===== config.mk =====
export PLATFORM = ihp-sg13g2
export DESIGN_NAME = thermal_prescaler
export DESIGN_NICKNAME = d
export VERILOG_FILES = /design/src/rtl/room_thermal_model_prescaler.sv
export SDC_FILE = /design/constraint.sdc
export NUM_CORES = 1
export LEC_CHECK = 0
export ABC_CLOCK_PERIOD_IN_PS = 800
export BUFFER_PORTS_ARGS = -buffer_cell sg13g2_buf_2
export CAP_MARGIN = 20
export CORE_AREA = 20 20 83 86
export DETAILED_ROUTE_END_ITERATION = 6
export DIE_AREA = 0 0 103 106
export PLACE_DENSITY = 0.3
export SETUP_SLACK_MARGIN = 0.4
export SLEW_MARGIN = 15
export SYNTH_ARGS = -nofsm -noshare
export SYNTH_HDL_FRONTEND = slang
export SYNTH_SLANG_ARGS = --single-unit
export TNS_END_PERCENT = 5

===== constraint.sdc =====
create_clock -name clk -period 0.8 [get_ports clk]
set_input_delay 0.08 -clock clk [delete_from_list [all_inputs] [get_ports clk]]
set_output_delay 0.08 -clock clk [all_outputs]
set_load 0.02 [all_outputs]

===== src/rtl/room_thermal_model_prescaler.sv =====
// Tick generator: counts 0..TICK_DIV-1 and flags the last count of each period.
module thermal_prescaler #(
  parameter int TICK_DIV = 10
) (
  input  logic clk,
  input  logic reset,
  input  logic clear,
  output logic tick
);
  localparam int CW = $clog2(TICK_DIV);

  logic [CW-1:0] cnt_q, cnt_d;

  assign tick = (cnt_q == CW'(TICK_DIV - 1));

  always_comb begin
    cnt_d = cnt_q + CW'(1);
    if (clear || tick) cnt_d = '0;
  end

  always_ff @(posedge clk) begin
    if (reset) cnt_q <= '0;
    else       cnt_q <= cnt_d;
  end
endmodule


# Word level (Yosys, flattened, before mapping)
# Cells that the tools add are included.
[word_totals]
elab_cells = 5
inputBits = 3
out_inout_bits = 1
ff_bits = 4
[op_classes]
n_eq_ne = 1
n_addsub = 1
n_reduce_logical = 2
[ops]
columns = ["op", "count"]
rows = [
  ["adder 4 x 1 -> 4 bit (second input constant)", 1],
  ["== test 4 bit (second input constant)", 1],
  ["OR reduction 2 bit", 1],
  ["logical OR 1 bit", 1],
]

# Longest topological paths before layout
[depth]
word_depth = 3
depth_mapped = 3
depth_no_buf = 3

# Worst setup path after synthesis
# Ideal clock, no wire load.
[synth_timing]
path_kind = "register to output"
start = "register cnt_q[0]"
end = "output tick"
required_ns = 0.720
setup_slack_ns = 0.142
path_buffers = 0
t_arrival_ns = 0.578
stages_incl_launch_ff = 3
cell_sequence = "dfrbpq_1 inv_1 nor4_1"
[synth_via]
elab_chain_len = 1
[synth_rtl]
columns = ["element", "line", "rtl"]
rows = [
  ["start: declaration", "12", "logic [CW-1:0] cnt_q, cnt_d;"],
  ["start signal: assignment", "23", "else cnt_q <= cnt_d;"],
  ["== test 4 bit", "14", "assign tick = (cnt_q == CW'(TICK_DIV - 1));"],
  ["end: declaration", "8", "output logic tick"],
]
# Every way passes these cells.

# Worst setup path in the final report
[layout_timing]
start = "register cnt_q[3]"
end = "output tick"
# Same word-level chain as after synthesis.

==> implementation parameters <==
Parameter                              Value

Timing
  Number of max-fanout violations in the final report ... 0
  Total count of hold-check failures in the final report ... 0
  Post-route fraction of the period consumed by the critical path ... 0.8448
  Highest attainable clock frequency ... between 1000 and 1500 MHz
  Max Transition Viols Final ... 0
  Clock skew after layout ... ~0.003 ns
  Minimum clock period ... slightly below 0.7 ns
  Worst-margin pin slew ... 0.09084 ns
  RSZ-0062 raised after global routing ... true
  Relative slew slack ... 0.9638
  # setup viols final ... 0
  Setup Total Neg Slack ... 0 ns
  Final Hold Slack ... between 0.15 and 0.2 ns

Cells and area
  Most common library cell in the layout ignoring fill and taps ... sg13g2_buf_2
  Footprint of the multi-input gates ... 165.1 µm²
  Number of flip-flops in the largest register ... 4
  Number of cells in the finished layout apart from fillers ... 38
  Register with the most flip-flops ... cnt_q
  Count of fill cells added during filler insertion ... around 300
  Antenna cell count ... 0
  Area growth from synthesis to final layout ... 43.28%
  Registers with the most flip-flops ... cnt_q (4)
  Leading cell types in the layout, fill and taps excluded ... sg13g2_buf_2 (9), sg13g2_dfrbpq_2 (4), sg13g2_tiehi (4), sg13g2_nor2b_1 (3), sg13g2_buf_1 (3)
  Final design area excluding fillers ... 522.5 µm²
  Nets ... between 40 and 50
  Sequential cell area ... between 200 and 250 µm²
  Share of final-layout standard cells stronger than drive strength 1 ... 0.4737

Logic synthesis
  Synthesis Warnings ... 1
  Fraction of the mapped netlist area in compound gates ... 0.1293
  Synth Cell Area ... roughly 360 µm²
  Post-synthesis simple-gate area fraction ... 0.2438
  Main combinational cell family by area after synthesis ... simple AND/OR/NAND/NOR gates
  Portion of netlist area occupied by mux cells ... 0
  Xor-xnor portion of the synthesized cell area ... 0.03981
  Unique cell type count in the Yosys netlist ... 13
  Sequential cell area fraction in the yosys report ... 0.5374
  Post-Synthesis Mean Instance Area ... between 15 and 20 µm²
  Number of register bits inferred by synthesis ... 4
  Cell count after synthesis ... 23

Pwr
  Combinational group share of total power ... 0.047
  Highest ir drop seen on vdd ... 4.234 mV
  Static power due to leakage ... approximately 200 nW
  Clock network fraction of total power ... 0.293
  Psw ... around 0.000064 W
  Sw Share ... 0.1508
  Proportion of power drawn by flip-flops and latches ... 0.659
  Total power divided by cell area ... a little over 800 nW/µm²
  Internal Pwr Total ... 0.0003608 W

Min path
  Class of the worst hold path ... in -> reg
  Hold Path Stages ... 3

Global route
  Number of global-route vias before repair ... just under 200
  Largest net degree at the start of global routing ... 6
  Overflow left after global routing ... 0
  Global routing usage summed across all routing layers ... 0.01233
  Global-route wire length before repair ... 1202 µm
  Initial antenna violation count ... 0

Job
  Max-capacitance violation count ... 0

Detailed routing
  Routed length on Metal3 ... ~290 µm
  Residual DRC count ... 0
  Via density per instance ... between 4 and 5
  Metal4 wire len ... around 7 µm
  Number of optimization iterations in the first detailed-route pass ... 3
  Routed length per placed instance ... between 15 and 20 µm
  Routed Metal2 length ... ~390 µm
  Vias ... around 180
  Sum of routed wire length over all layers ... 686 µm
  Antenna violation net count after detailed routing ... 0
  DR iter-0 viols ... 11

Floorplanning
  Starting density of the core ... 0.09663
  Inserted tap cell count ... 0
  Floorplan die area ... between 10000 and 15000 µm²
  DIE HEIGHT ... between 100 and 150 µm
  Die boundary width ... 103 µm
  Total number of placement rows ... 16
  Core box area ... ~3800 µm²
  Boundary Pins ... 4

Placed design
  Cell area after placement ... 428.2 µm²
  GP Congestion ... approximately 0.47
  Number of placed instances with taps included ... 29
  Detail Placement HPWL ... around 440 µm
  Count of buffers from port buffering ... 3

Critical path
  List of cells traversed by the critical path ... inv_4, nor4_2, buf_2
  Crit. End Element ... output port
  Data required time at the worst endpoint ... between 0.7 and 0.8 ns
  Critical path class ... reg -> out
  CP max-delay cell ... sg13g2_dfrbpq_2
  Buffers plus inverters on the worst setup path ... 2
  Worst Setup Start Kind ... flip-flop
  Depth of the critical timing path with buffers and inverters included ... 3
  Largest fanout on the critical path ... 2
  Stage delay of the slowest cell on the critical path ... roughly 0.20 ns
  Cell depth of the worst flop-to-flop path ... 4
  Worst path top cell family by delay ... flip-flops
  Critical Path AT ... 0.60 ns

CTS
  Clk slew on worst S/H paths ... approximately 0.03 ns
  CTS tree ... built
  Clock Tree Buf Depth ... 2
  CTS Root Cell ... sg13g2_buf_2
  Skew-Pair Late Insertion Delay ... between 0.1 and 0.15 ns
  Sink Count ... 4
  H-tree depth reported by CTS ... 1
  CTS Buf Count ... 3
  Hold-fix buffer count after cts ... 0

Run status
  Run status ... finished clean
[area by class of cell]
cell class	instances	share of cell area
sequential	4	0.3889
multi-input combinational	16	0.3160
timing repair buffer	9	0.1458
tie	4	0.05556
clock buffer	3	0.05208
inverter	2	0.04167
[stage by stage]
step | worst slack (ns) | utilization | power, W
final | 0.1242 | 0.1385 | 0.0004251
after global routing | 0.07050 | 0.1385 | 0.0004565
after CTS | 0.1137 | 0.1341 | 0.0004295
after detailed placement | 0.2204 | 0.1135 | 0.0002965
after global placement | 0.2013 | 0.1135 | 0.0002969
after floorplan | 0.2621 | - | 0.0002910
[power by group through the flow]
stage	Combinational (W)	Sequential, W	Clock, W
finish	0.0000202	0.000280	0.000125
global route	0.0000234	0.000280	0.000153
detailed placement	0.0000144	0.000282	0
CTS	0.0000196	0.000280	0.000130
global placement	0.0000145	0.000282	0
floorplan	0.00000961	0.000281	0
[cell usage after synthesis]
master           instances  area share
sg13g2_o21ai_1           2       0.050
sg13g2_dfrbpq_1          4        0.54
sg13g2_or2_1             1       0.025
sg13g2_xnor2_1           1       0.040
sg13g2_a21oi_1           2       0.050
sg13g2_nor4_1            1       0.030
sg13g2_tiehi             1       0.020
sg13g2_and2_2            1       0.030
sg13g2_nor2b_1           4        0.10
sg13g2_nand2_1           1       0.020
sg13g2_inv_1             2       0.030
sg13g2_a22oi_1           1       0.030
sg13g2_nor2_1            2       0.040
[worst register-to-register path, stage by stage, from the launching register on]
cell and delay (ns):
sg13g2_dfrbpq_2 0.19, sg13g2_buf_2 0.10, sg13g2_nor2b_1 0.11, sg13g2_a22oi_1 0.06, sg13g2_a21oi_1 0.07
[repair_timing]
action                     CTS  global route
pin swaps                    1             1
setup endpoints to repair    4             5
setup buffers                5             1
gates resized for setup      5             3
[logic make-up after synthesis]
group | Yosys count
DFF | 4
other | 1
buffers and inverters | 2
and+or+nand+nor | 10
AOI/OAI and AO/OA | 5
xor gates and xnor gates | 1
[worst paths after layout]
path | start | endpoint | slack [ns]
worst max-delay path | cnt_q[3]$_SDFF_PP0_ | tick | 0.12
worst min-delay path | reset | cnt_q[2]$_SDFF_PP0_ | 0.17
worst max register to register | cnt_q[2]$_SDFF_PP0_ | cnt_q[3]$_SDFF_PP0_ | 0.14
worst min register to register | cnt_q[1]$_SDFF_PP0_ | cnt_q[1]$_SDFF_PP0_ | 0.32
[metal layers]
layer   global-route usage  part of all wire  vias up
Metal5                   0                 0        -
Metal4                   0             0.010        0
Metal3             0.01481              0.42        2
Metal2             0.03816              0.57       74
Metal1                   -                 -      105
No activity file was read; power rests on OpenSTA's default activity.
